**src/rtl/jk_excite_driver.sv**
```systemverilog
// jk_excite_driver: drives the J/K inputs of an external W-bit JK flop bank
// so that the bank moves to a requested target word. Each attempt is one
// APPLY cycle followed by one CHECK cycle that compares the fed-back Q value
// against the target; a failed check re-applies up to MAX_RETRY times before
// reporting err. A clean check reports done.
module jk_excite_driver #(
    parameter int W         = 4,
    parameter int MAX_RETRY = 2
) (
    input  logic         clk,
    input  logic         rst_n,
    input  logic         tgt_valid,
    input  logic [W-1:0] tgt_data,
    input  logic         cfg_toggle,
    output logic         tgt_ready,
    input  logic [W-1:0] q_fb,
    output logic [W-1:0] j,
    output logic [W-1:0] k,
    output logic         busy,
    output logic         done,
    output logic         err
);

    // Counter must hold the value MAX_RETRY itself; keep at least one bit.
    localparam int RW = (MAX_RETRY < 1) ? 1 : $clog2(MAX_RETRY + 1);
    localparam logic [RW-1:0] RETRY_LIMIT = RW'(MAX_RETRY);
    localparam logic [RW-1:0] RETRY_ONE   = RW'(1);

    typedef enum logic [1:0] {
        IDLE  = 2'd0,
        APPLY = 2'd1,
        CHECK = 2'd2
    } state_t;

    state_t         state;
    logic [W-1:0]   target;
    logic           mode;
    logic [RW-1:0]  retry;

    // Excitation for one attempt, returned as {j, k}.
    // Toggle style drives j=k=1 on every bit that must flip; set/reset style
    // drives j to raise a bit and k to clear it, leaving matching bits alone.
    function automatic logic [2*W-1:0] excite(input logic [W-1:0] cur,
                                              input logic [W-1:0] tgt,
                                              input logic         tog);
        logic [W-1:0] diff;
        diff = cur ^ tgt;
        if (tog)
            return {diff, diff};
        else
            return {~cur & tgt, cur & ~tgt};
    endfunction

    assign tgt_ready = (state == IDLE);
    assign busy      = (state != IDLE);

    // Main controller: handshake, apply/check sequencing, retry bookkeeping.
    always_ff @(posedge clk or negedge rst_n) begin
        if (!rst_n) begin
            state  <= IDLE;
            target <= '0;
            mode   <= 1'b0;
            retry  <= '0;
            j      <= '0;
            k      <= '0;
            done   <= 1'b0;
            err    <= 1'b0;
        end else begin
            done <= 1'b0;
            err  <= 1'b0;
            case (state)
                IDLE: begin
                    if (tgt_valid) begin
                        target <= tgt_data;
                        mode   <= cfg_toggle;
                        retry  <= '0;
                        {j, k} <= excite(q_fb, tgt_data, cfg_toggle);
                        state  <= APPLY;
                    end
                end
                APPLY: begin
                    j     <= '0;
                    k     <= '0;
                    state <= CHECK;
                end
                CHECK: begin
                    if (q_fb == target) begin
                        done  <= 1'b1;
                        retry <= '0;
                        state <= IDLE;
                    end else if (retry < RETRY_LIMIT) begin
                        retry  <= retry + RETRY_ONE;
                        {j, k} <= excite(q_fb, target, mode);
                        state  <= APPLY;
                    end else begin
                        err   <= 1'b1;
                        retry <= '0;
                        state <= IDLE;
                    end
                end
                default: begin
                    j     <= '0;
                    k     <= '0;
                    retry <= '0;
                    state <= IDLE;
                end
            endcase
        end
    end

endmodule
```
**config.mk**
```make
export PLATFORM = ihp-sg13g2
export DESIGN_NAME = jk_excite_driver
export DESIGN_NICKNAME = d
export VERILOG_FILES = /design/src/rtl/jk_excite_driver.sv
export SDC_FILE = /design/constraint.sdc
export NUM_CORES = 1
export LEC_CHECK = 0
export BUFFER_PORTS_ARGS = -buffer_cell sg13g2_buf_2
export CAP_MARGIN = 20
export CORE_AREA = 18 18 81 84
export CTS_CLUSTER_SIZE = 4
export DETAILED_ROUTE_END_ITERATION = 12
export DIE_AREA = 0 0 99 102
export GPL_ROUTABILITY_DRIVEN = 0
export HOLD_SLACK_MARGIN = 0.15
export PLACE_DENSITY = 0.79
export REMOVE_ABC_BUFFERS = 1
export SLEW_MARGIN = 40
export SYNTH_ARGS = -nofsm -noshare
export SYNTH_HDL_FRONTEND = slang
export SYNTH_SLANG_ARGS = --single-unit
```
**constraint.sdc**
```tcl
create_clock -name clk -period 2.3 [get_ports clk]
set_clock_uncertainty 0.05 [all_clocks]
set_input_delay 0.575 -clock clk [delete_from_list [all_inputs] [get_ports clk]]
set_output_delay 0.575 -clock clk [all_outputs]
set_load 0.03 [all_outputs]
```
After elaboration in Yosys (flattened, before gate mapping)
Index checks and enable logic that the tools add are counted.
{ "op_classes": {"addsub": 1, "order_cmp": 1, "eq_ne": 6, "n_mux": 23, "bitwise_logic": 10, "reduce_logical": 5} }
{ "op_table": {"columns": ["operator", "count"], "rows": [
  ["4-bit 2-to-1 mux", 6],
  ["4-bit AND", 4],
  ["8-bit 2-to-1 mux", 2],
  ["4-bit one-hot mux with 2 select lines", 2],
  ["4-bit inverter", 3],
  ["2-bit one-hot mux with 3 select lines", 2],
  ["2-bit 2-to-1 mux", 4],
  ["4-bit bitwise XOR", 2],
  ["1-bit 2-to-1 mux", 7],
  ["2-bit inequality test, second input constant", 3],
  ["4-bit == test", 1],
  ["2-bit AND reduction", 2],
  ["3-bit AND reduction", 1],
  ["2-bit by 1-bit adder with 2-bit output, second input constant", 1],
  ["2-bit by 1-bit == test with 1-bit output, second input constant", 1],
  ["2-bit == test, second input constant", 1],
  ["2-bit zero test", 1],
  ["2-bit < comparator, second input constant", 1],
  ["2-bit nonzero test", 1],
  ["1-bit inverter", 1]
]} }
{ "word_totals": {"reg_bits": 19, "in_bits": 12, "out_inout_bits": 12} }

Logic depth before layout (Yosys ltp)
Gate-level depths: netlist of the first run.
{ "depth": {"word_depth": 6, "ltp_mapped": 5, "ltp_nobuf": 4} }

Least setup slack after synthesis of the first run
No wires, ideal clock.
{ "synth_timing": {"path_kind": "input port to flip-flop", "start": "input q_fb[3]", "end": "register j[0]", "setup_ps": 119, "t_arrival_ps": 1198, "required_time_ps": 2131, "slack_ps": 933, "path_stages": 5, "path_buffers": 1, "path_cell_list": "xor2_1 nor4_2 o21ai_1 buf_4 mux2_1"} }
{ "synth_between": {"elab_chain_cells": 3} }
{ "synth_rtl": {"columns": ["element", "line", "source"], "rows": [
  ["start: declaration", "16", "input logic [W-1:0] q_fb,"],
  ["4-bit == test", "87", "if (q_fb == target) begin"],
  ["2-bit inequality test (no line)", null, null],
  ["3-bit AND reduction (no line)", null, null],
  ["end signal: assignment", "77", "{j, k} <= excite(q_fb, tgt_data, cfg_toggle);"],
  ["end signal: assignment", "93", "{j, k} <= excite(q_fb, target, mode);"],
  ["end: declaration", "17", "output logic [W-1:0] j,"]
]} }
No other way between the ends.
A chain may end at the register's enable or synchronous reset.

Final worst setup path of the first run
{ "layout_timing": {"start": "input q_fb[3]", "end": "register j[3]"} }
{ "layout_between": {"elab_chain_cells": 6, "elab_cells_between_ends": 14, "cone_classes": "eq/ne: 2; mux: 6; bitwise: 5; reduce/logical: 1"} }
{ "layout_rtl": {"columns": ["element", "line", "source"], "rows": [
  ["4-bit inverter", "51", "return {~cur & tgt, cur & ~tgt};"],
  ["4-bit AND", "51", null],
  ["8-bit 2-to-1 mux", "48", "if (tog)"],
  ["4-bit 2-to-1 mux", "91", "end else if (retry < RETRY_LIMIT) begin"],
  ["4-bit 2-to-1 mux", "87", null],
  ["4-bit one-hot mux with 2 select lines", "71", "case (state)"]
]} }
Parallel ways exist; a longest one is shown, timed or not. The select of a mux whose other input is x is not followed.

==> results.ini, run 1 <==
[logic_synthesis]
seq_area_frac_synth_pct=48.8
ys_types=18
yosys_warnings=1
synth_area_um2=1910
avgSynthCellArea_um2=16.7
ys_ff_latch=19
syn_inst=114

[die]
die_h_um=102
rows=17
initial_core_util_pct=47.6
tap_cells=0
die_x_um=99
io_pins=24
die_area_um2=10100
fp.coreArea_um2=4010

[clock_tree]
cts_root_buffer=buf_2
cts_buffer_depth=2
cts_sinks=19
ctsResizeCount=0
clock_latency_ps=190
cts_tree=built
ctsHoldBuffers=0
clkTransAtPathRegs_ps=60
numCtsBuffers=5
cts_max_level=2
cts_setup_buffers=0

[worst_setup_path]
path_delay_family=buffers and inverters
start_kind=input port
path_class=input port to register
cp.depth=6
crit_path_end_kind=register
crit_buf_inv=2
cp.arrival_ps=1480
slowest_stage=nor4_2
path_max_fanout=8
cp_slowest_stage_delay_ps=220
critPathRequiredTime_ps=2320
crit_chain=buf_2, xor2_1, nor4_2, o21ai_1, buf_1, mux2_1
ff2ff_path_depth=5

[sta]
setup_viol=0
drv_fanout=0
finalMaxSlewViolations=0
fin_setup_tns_ps=0
fin_crit_sh_pct=63.4
period_needed_ps=1460
hold_viol=0
tightestPinTransition_ps=225
setup_ws_ps=842
fmax_ghz=0.686
rsz0062_at_grt=no
slew_headroom_pct=91.0
hold_slack_ps=269

[power_and_ir_drop]
powerDensity_nw_per_um2=611
total_power_uw=1340
power.leakage_uw=0.123
vdd_ir_drop_max_v=0.00359

[finish]
layout_common_cells=buf_2 (28), dfrbpq_1 (19), a21oi_1 (18), inv_1 (13)
final_common_cell=buf_2
drive_gt1_share_pct=19.7
diodes=0
fin_nets=160
syn_to_final_growth_pct=14.7
final_cell_count_no_fill=147

[global_routing]
antenna_found_initial=0
grtUsageTotal_pct=5.17
gr-total-overflow=0
grt_pass1_wl_um=5630
grt_max_degree=9
grt_pass1_vias=888

[placed_design]
place_ws_ps=646
dp_hpwl_um=2720
dp.cells=141
numPortBuffers=23

[route]
drc_errors=0
wirelength_um=3460
dr.pass1.iters=4
drt_iter0_markers=62
avgRoutedWirePerCell_um=23.6
vias_per_cell=6.28
metal2Wirelength_um=1780
num_vias=923
wl_metal3_um=1480
ant_nets=0
dr_wl_metal4_um=200

[status]
status=completed

[flow_run]
drv_cap=0

[min_path]
hold_path_depth=2
min_path_type=register to register

[layout make-up]
| cell class | count | area [um^2] |
|---|---|---|
| inverters | 12 | 65.3 |
| clock inverters | 1 | 5.44 |
| repair buffers | 33 | 281 |
| fillers | 229 | 1820 |
| clock buffers | 5 | 45.4 |
| flip-flops and latches | 19 | 931 |
| multi-input cells | 77 | 862 |
[worst reg2reg max path, stage by stage (launching register included)]
cell and delay [ps]:
dfrbpq_1 210, xor2_1 120, nor4_2 220, o21ai_1 100
buf_1 190, mux2_1 170
[cell families after synthesis]
family / Yosys count / synth area share, %
muxes: 10 / 9.51
xor gates and xnor gates: 4 / 3.04
and+or+nand+nor: 30 / 14.3
AOI/OAI and AO/OA: 33 / 18.3
buffers and inverters: 18 / 6.08
DFF: 19 / 48.8
[cells in the mapped netlist, drive strengths merged]
| master | n | area share (%) |
|---|---|---|
| nor3 | 2 | 0.95 |
| buf | 6 | 2.7 |
| a21o | 2 | 1.3 |
| o21ai | 5 | 2.4 |
| dfrbpq | 19 | 49 |
| inv | 12 | 3.4 |
| nand3 | 8 | 3.8 |
| nor2b | 8 | 3.8 |
| a221oi | 8 | 6.1 |
| and2 | 1 | 0.48 |
| xor2 | 4 | 3.0 |
| a21oi | 18 | 8.6 |
| nand2 | 7 | 2.7 |
| and3 | 1 | 0.67 |
| nor4 | 1 | 1.1 |
| mux2 | 10 | 9.5 |
| nor2 | 2 | 0.76 |
[report_power, final]
part	internal [uW]	total [uW]	switching, uW
clock	44.5	114	69.8
combinational	235	534	299
sequential	634	689	54.9
[per-stage QoR]
stage	util (%)	instance area (um^2)
3_5_place_dp	53.3	2140
3_3_place_gp	53.3	2140
6_report	54.6	2190
5_1_grt	54.6	2190
4_1_cts	54.6	2190
2_1_floorplan	-	1860
[registers in the layout (all words and copies together) (netlist names)]
signal,cells
done,1
err,1
target,4
j,4
retry,2
mode,1
k,4
state,2
[routing by layer]
metal   vias up  GRT usage, %  part of all wire [%]
Metal1      481             -                     -
Metal2      407          12.9                    52
Metal3       35          7.77                    43
Metal4        0         0.564                   5.8
Metal5        -             0                     0
[worst paths after layout]
path | start | to | slack (ps)
worst min-delay path | retry[1] | err | 270
worst max-delay path | q_fb[3] | j[3] | 840
worst min register to register | retry[1] | err | 270
worst max register to register | target[3] | j[3] | 1110
max in group asynchronous | rst_n | k[3] | 1360
min in group asynchronous | rst_n | retry[0] | 540
Note: power is estimated with default switching activity, not from simulation.
==> run 2, diff against run 1 <==
CORE_AREA = not set   (was 18 18 81 84)
CORE_UTILIZATION = 49   (was not set)
DIE_AREA = not set   (was 0 0 99 102)
PLACE_DENSITY = 0.82   (was 0.79)
clock period = 1.2 ns   (was 2.3 ns; I/O delays follow)
==> run 2 against run 1 <==
Clock power rose by 92%; wire length rose by 6.9%; flip-flop and latch count did not move; worst hold slack improved by 5.2 ps; final cell count rose by 4.1%; sequential share of layout area fell by 1.0 points; die area fell by 6.0%; critical path depth fell by 1; setup slack got worse by 730 ps; global-route usage rose by 0.85 points; first-iteration DRC count rose by 47%; largest cell class unchanged; utilization rose by 5.3 points.
==> results.ini, run 2 (synthesis gave the netlist of run 1 again) <==
[clock_tree]
numCtsBuffers=5  ; unchanged
clkTransAtPathRegs_ps=60  ; about the same
cts_sinks=19  ; unchanged
cts_root_buffer=buf_2
cts_tree=built
clock_latency_ps=190  ; about the same
cts_max_level=2  ; unchanged
ctsHoldBuffers=0  ; unchanged
cts_buffer_depth=2  ; unchanged

[global_routing]
grt_pass1_vias=942  ; +6.1%
grtUsageTotal_pct=6.02  ; +0.85 points
gr-total-overflow=0  ; unchanged
grt_pass1_wl_um=5990  ; +6.4%
grt_max_degree=9  ; unchanged
antenna_found_initial=0  ; unchanged

[sta]
hold_slack_ps=274  ; +5.22 ps
setup_viol=0  ; unchanged
hold_viol=0  ; unchanged
slew_headroom_pct=90.3  ; -0.74 points
fin_setup_tns_ps=0  ; unchanged
fin_crit_sh_pct=91.0
finalMaxSlewViolations=0  ; unchanged
period_needed_ps=1090
drv_fanout=0  ; unchanged
tightestPinTransition_ps=244  ; +18.6 ps
rsz0062_at_grt=no
fmax_ghz=0.916

[die]
die_h_um=97.4  ; -4.5%
initial_core_util_pct=51.0  ; +3.4 points
io_pins=24  ; unchanged
die_x_um=97.4  ; -1.6%
rows=16  ; -1
die_area_um2=9490  ; -6.0%
fp.coreArea_um2=3740  ; -6.6%
tap_cells=0  ; unchanged

[finish]
utilization_pct=59.9  ; +5.3 points
final_area_um2=2240  ; +2.5%
diodes=0  ; unchanged
final_common_cell=buf_2
layout_common_cells=buf_2 (32), dfrbpq_1 (19), a21oi_1 (18), inv_1 (13), buf_1 (12)
reg_top3=j (4), k (4), target (4)
syn_to_final_growth_pct=17.6
drive_gt1_share_pct=22.2  ; +2.5 points
fin_nets=166  ; +3.8%

[power_and_ir_drop]
p_int_uw=1780  ; +94%
powerDensity_nw_per_um2=1170  ; +91%
vdd_ir_drop_max_v=0.0101  ; +180%
power.leakage_uw=0.102  ; -17%
switching_share_pct=32.3  ; +0.66 points
seqPwrFrac_pct=51.7  ; +0.2 points
power_switching_uw=848  ; +100%
p_clk_share_pct=8.3  ; -0.3 points
pwr-share-comb_pct=40.0  ; about the same

[route]
avgRoutedWirePerCell_um=24.2  ; +2.7%
dr_wl_metal4_um=123  ; -39%
drt_iter0_markers=91  ; +47%
metal2Wirelength_um=2130  ; +19%
num_vias=956  ; +3.6%
dr.pass1.iters=4  ; unchanged
wirelength_um=3700  ; +6.9%
wl_metal3_um=1450  ; -1.8%
vias_per_cell=6.25  ; -0.49%
ant_nets=0  ; unchanged
drc_errors=0  ; unchanged

[worst_setup_path]
start_kind=register
cp_slowest_stage_delay_ps=250  ; +30 ps
crit_path_end_kind=register
critPathRequiredTime_ps=1220  ; -1100 ps
path_max_fanout=6  ; -2
slowest_stage=dfrbpq_1
crit_chain=buf_1, nand2_1, o21ai_1, buf_2, mux2_1
cp.arrival_ps=1110  ; -370 ps
rrSetupSlack_ps=110  ; -1000 ps
path_class=register to register

[placed_design]
place_area_um2=2190  ; +2.2%
numPortBuffers=23  ; unchanged
dp_hpwl_um=2980  ; +9.7%

[min_path]
min_path_type=register to register

[status]
status=completed

[flow_run]
drv_cap=0  ; unchanged

run 2: power groups by stage:
stage / combinational (uW) / sequential, uW / clock (uW)
final: 1050 / 1360 / 219
after global routing: 1150 / 1380 / 261
after CTS: 1030 / 1360 / 223
after detailed placement: 1030 / 1370 / 0
after global placement: 984 / 1360 / 0
after floorplan: 557 / 1470 / 0
run 2: stage by stage:
stage          setup slack, ps  total power (uW)  instances
6_report                   108              2620        153
5_1_grt                   30.6              2790        153
4_1_cts                   86.1              2610        153
3_5_place_dp             -36.0              2400        147
3_3_place_gp              30.1              2340        147
2_1_floorplan            -51.8              2030        108
run 2: timing repair:
item                                    CTS  global route
resized for setup                         0             3
endpoints found under the setup margin    0             2
setup buffers                             0             0
run 2: worst paths after layout:
| kind | from | to | cells past startpoint |
|---|---|---|---|
| worst min register to register | retry[1] | err | 2 |
| min in group asynchronous | rst_n | j[2] | 1 |
| worst max register to register | state[1] | j[1] | 5 |
| max in group asynchronous | rst_n | state[1] | 2 |
| worst min-delay path | retry[1] | err | 2 |
| worst max-delay path | state[1] | j[1] | 5 |
run 2: cell type report:
class                   instances  area [um^2]
clock inverters                 1         5.44
flip-flops and latches         19          931
multi-input cells              77          865
repair buffers                 39          332
inverters                      12         65.3
fillers                       206         1500
clock buffers                   5         45.4
run 2: metal layers:
metal   vias to the layer above  GRT usage, %  share of wire [%]
Metal3                       29          8.08                 39
Metal4                        0             0                3.3
Metal5                        -             0                  0
Metal2                      432          17.3                 57
Metal1                      495             -                  -
run 2: critical path, delay by kind of cell, from the launching register on:
family                 cells  cell delay (ps)
and+or+nand+nor            1               90
DFF                        1              250
AOI/OAI and AO/OA          1              150
muxes                      1              170
buffers and inverters      2              290
==> run 3, diff against run 2 <==
CORE_MARGIN = 24   (was not set)
==> run 3 against run 2 <==
Count of clock-buffer cells in the layout did not move; combinational power barely moved; final cell count rose by 0.65%; first-iteration DRC count fell by 43%; worst hold slack worse by 10 ps; die area up 28%; register-to-register slack about the same; flip-flop and latch count stayed put; setup slack worse by 6.5 ps; via count down 0.42%; global-route usage decreased by 1.4 points; utilization grew 3.8 points; critical path type is now register to primary output; largest cell class unchanged.
==> results.ini, run 3 (synthesis gave the netlist of run 1 again) <==
[power_and_ir_drop]
power.leakage_uw=0.0900  ; -12%
pwr-share-comb_pct=40.6  ; +0.6 points
power_switching_uw=851  ; +0.34%
powerDensity_nw_per_um2=1170  ; about the same
p_clk_share_pct=8.6  ; +0.3 points
seqPwrFrac_pct=50.8  ; -0.9 points
switching_share_pct=32.3  ; -0.035 points
vdd_ir_drop_max_v=0.00856  ; -15%
p_int_uw=1790  ; +0.50%

[flow_run]
drv_cap=0  ; unchanged

[min_path]
holdPathEnd=err
worstHoldStart=retry[1]
hold_path_depth=2  ; unchanged
min_path_type=register to register

[route]
wirelength_um=3840  ; +3.8%
wl_metal3_um=1700  ; +17%
dr_wl_metal4_um=101  ; -18%
metal2Wirelength_um=2040  ; -4.0%
vias_per_cell=6.18  ; -1.1%
avgRoutedWirePerCell_um=25.0  ; +3.1%
drt_iter0_markers=52  ; -43%
drc_errors=0  ; unchanged
dr.pass1.iters=4  ; unchanged
ant_nets=0  ; unchanged
num_vias=952  ; -0.42%

[worst_setup_path]
start_kind=register
critPathRequiredTime_ps=850  ; -370 ps
crit_chain=nor2_1, inv_1, buf_2
cp.arrival_ps=750  ; -360 ps
ff2ff_path_depth=5  ; unchanged
rr_startpoint=state[1]
rrSetupSlack_ps=110  ; about the same
r2r_end=k[0]
path_max_fanout=8  ; +2
slowest_stage=dfrbpq_1
path_delay_family=flip-flops
crit_buf_inv=2  ; unchanged
crit_path_end_kind=primary output
cp_slowest_stage_delay_ps=240  ; about the same
path_class=register to primary output

[die]
rows=15  ; -1
die_x_um=110  ; +13%
tap_cells=0  ; unchanged
die_h_um=110  ; +13%
io_pins=24  ; unchanged
die_area_um2=12200  ; +28%
initial_core_util_pct=53.9  ; +3.0 points
fp.coreArea_um2=3540  ; -5.5%

[finish]
fill_cells=196  ; -4.9%
layout_common_cells=buf_2 (32), dfrbpq_1 (19), a21oi_1 (18), inv_1 (13), buf_1 (12)
final_common_cell=buf_2
multi_input_area_um2=862  ; -0.42%
drive_gt1_share_pct=22.1  ; -0.14 points
regArea_um2=931  ; unchanged
fin_nets=167  ; +0.60%
syn_to_final_growth_pct=18.2
diodes=0  ; unchanged
reg_top3=j (4), k (4), target (4)

[clock_tree]
numCtsBuffers=5  ; unchanged
cts_tree=built
cts_buffer_depth=2  ; unchanged
clock_latency_ps=190  ; about the same
cts_setup_buffers=0  ; unchanged
cts_sinks=19  ; unchanged
ctsHoldBuffers=0  ; unchanged
cts_max_level=2  ; unchanged
ctsResizeCount=0  ; unchanged
clkTransAtPathRegs_ps=60  ; about the same
cts_root_buffer=buf_2

[sta]
fin_setup_tns_ps=0  ; unchanged
fin_crit_sh_pct=91.6  ; +0.54 points
drv_fanout=0  ; unchanged
finalMaxSlewViolations=0  ; unchanged
hold_slack_ps=264  ; -9.97 ps
setup_viol=0  ; unchanged
fmax_ghz=0.910  ; -0.59%
hold_viol=0  ; unchanged
slew_headroom_pct=92.8  ; +2.6 points
tightestPinTransition_ps=180  ; -64.1 ps
rsz0062_at_grt=no
period_needed_ps=1100  ; +6.52 ps

[global_routing]
gr-total-overflow=0  ; unchanged
grt_pass1_vias=959  ; +1.8%
grtUsageTotal_pct=4.58  ; -1.4 points
antenna_found_initial=0  ; unchanged
grt_pass1_wl_um=6160  ; +2.9%
grt_max_degree=9  ; unchanged

[placed_design]
dp_hpwl_um=3120  ; +4.7%
numPortBuffers=23  ; unchanged

[status]
status=completed

[run 3: cell count changes in the layout (fill, tap and decap cells not counted), sizes merged]
cell	previous run	this run
buf	44	45
[run 3: power by group through the flow]
| stage | combinational, uW | sequential [uW] | clock, uW |
|---|---|---|---|
| floorplan | 557 | 1470 | 0 |
| global route | 1170 | 1370 | 259 |
| finish | 1070 | 1340 | 226 |
| detailed placement | 1060 | 1360 | 0 |
| CTS | 1070 | 1340 | 229 |
| global placement | 1020 | 1350 | 0 |
[run 3: final cells by class]
| type | count | share of cell area, % |
|---|---|---|
| Sequential cell | 19 | 41.3 |
| Multi-Input combinational cell | 77 | 38.2 |
| Timing Repair Buffer | 40 | 15.4 |
| Inverter | 12 | 2.90 |
| Clock buffer | 5 | 2.01 |
| Clock inverter | 1 | 0.241 |
[run 3: worst max-delay path by stage]
stage | slack, ps | end | cells after the start | start
after floorplan | -50 | mode | 3 | state[1]
after global placement | 30 | j[0] | 6 | q_fb[0]
after detailed placement | 8 | k[2] | 6 | q_fb[3]
after CTS | 90 | busy | 3 | state[1]
after global routing | 4 | busy | 3 | state[1]
final | 100 | busy | 3 | state[1]
[run 3: layer usage]
metal   part of all wire [%]  global-route usage (%)  up-vias
Metal1                     -                       -      495
Metal3                    44                    6.92       25
Metal2                    53                    12.0      432
Metal4                   2.6                       0        0
Metal5                     0                       0        -
[run 3: worst reg2reg max path, stage delays in order, from the launching register on]
cell      delay [ps]
dfrbpq_1         260
buf_1            200
buf_1            130
a21oi_1           40
a221oi_1         180
mux2_1           130
[run 3: stage by stage]
step / setup WS (ps) / instances / power (uW) / util [%] / cell area, um^2
5_1_grt: 3.75 / 154 / 2790 / 63.7 / 2260
3_3_place_gp: 34.7 / 148 / 2370 / 62.3 / 2200
6_report: 101 / 154 / 2640 / 63.7 / 2260
4_1_cts: 85.1 / 154 / 2640 / 63.7 / 2260
2_1_floorplan: -51.8 / 108 / 2030 / - / 1860
3_5_place_dp: 7.92 / 148 / 2420 / 62.3 / 2200
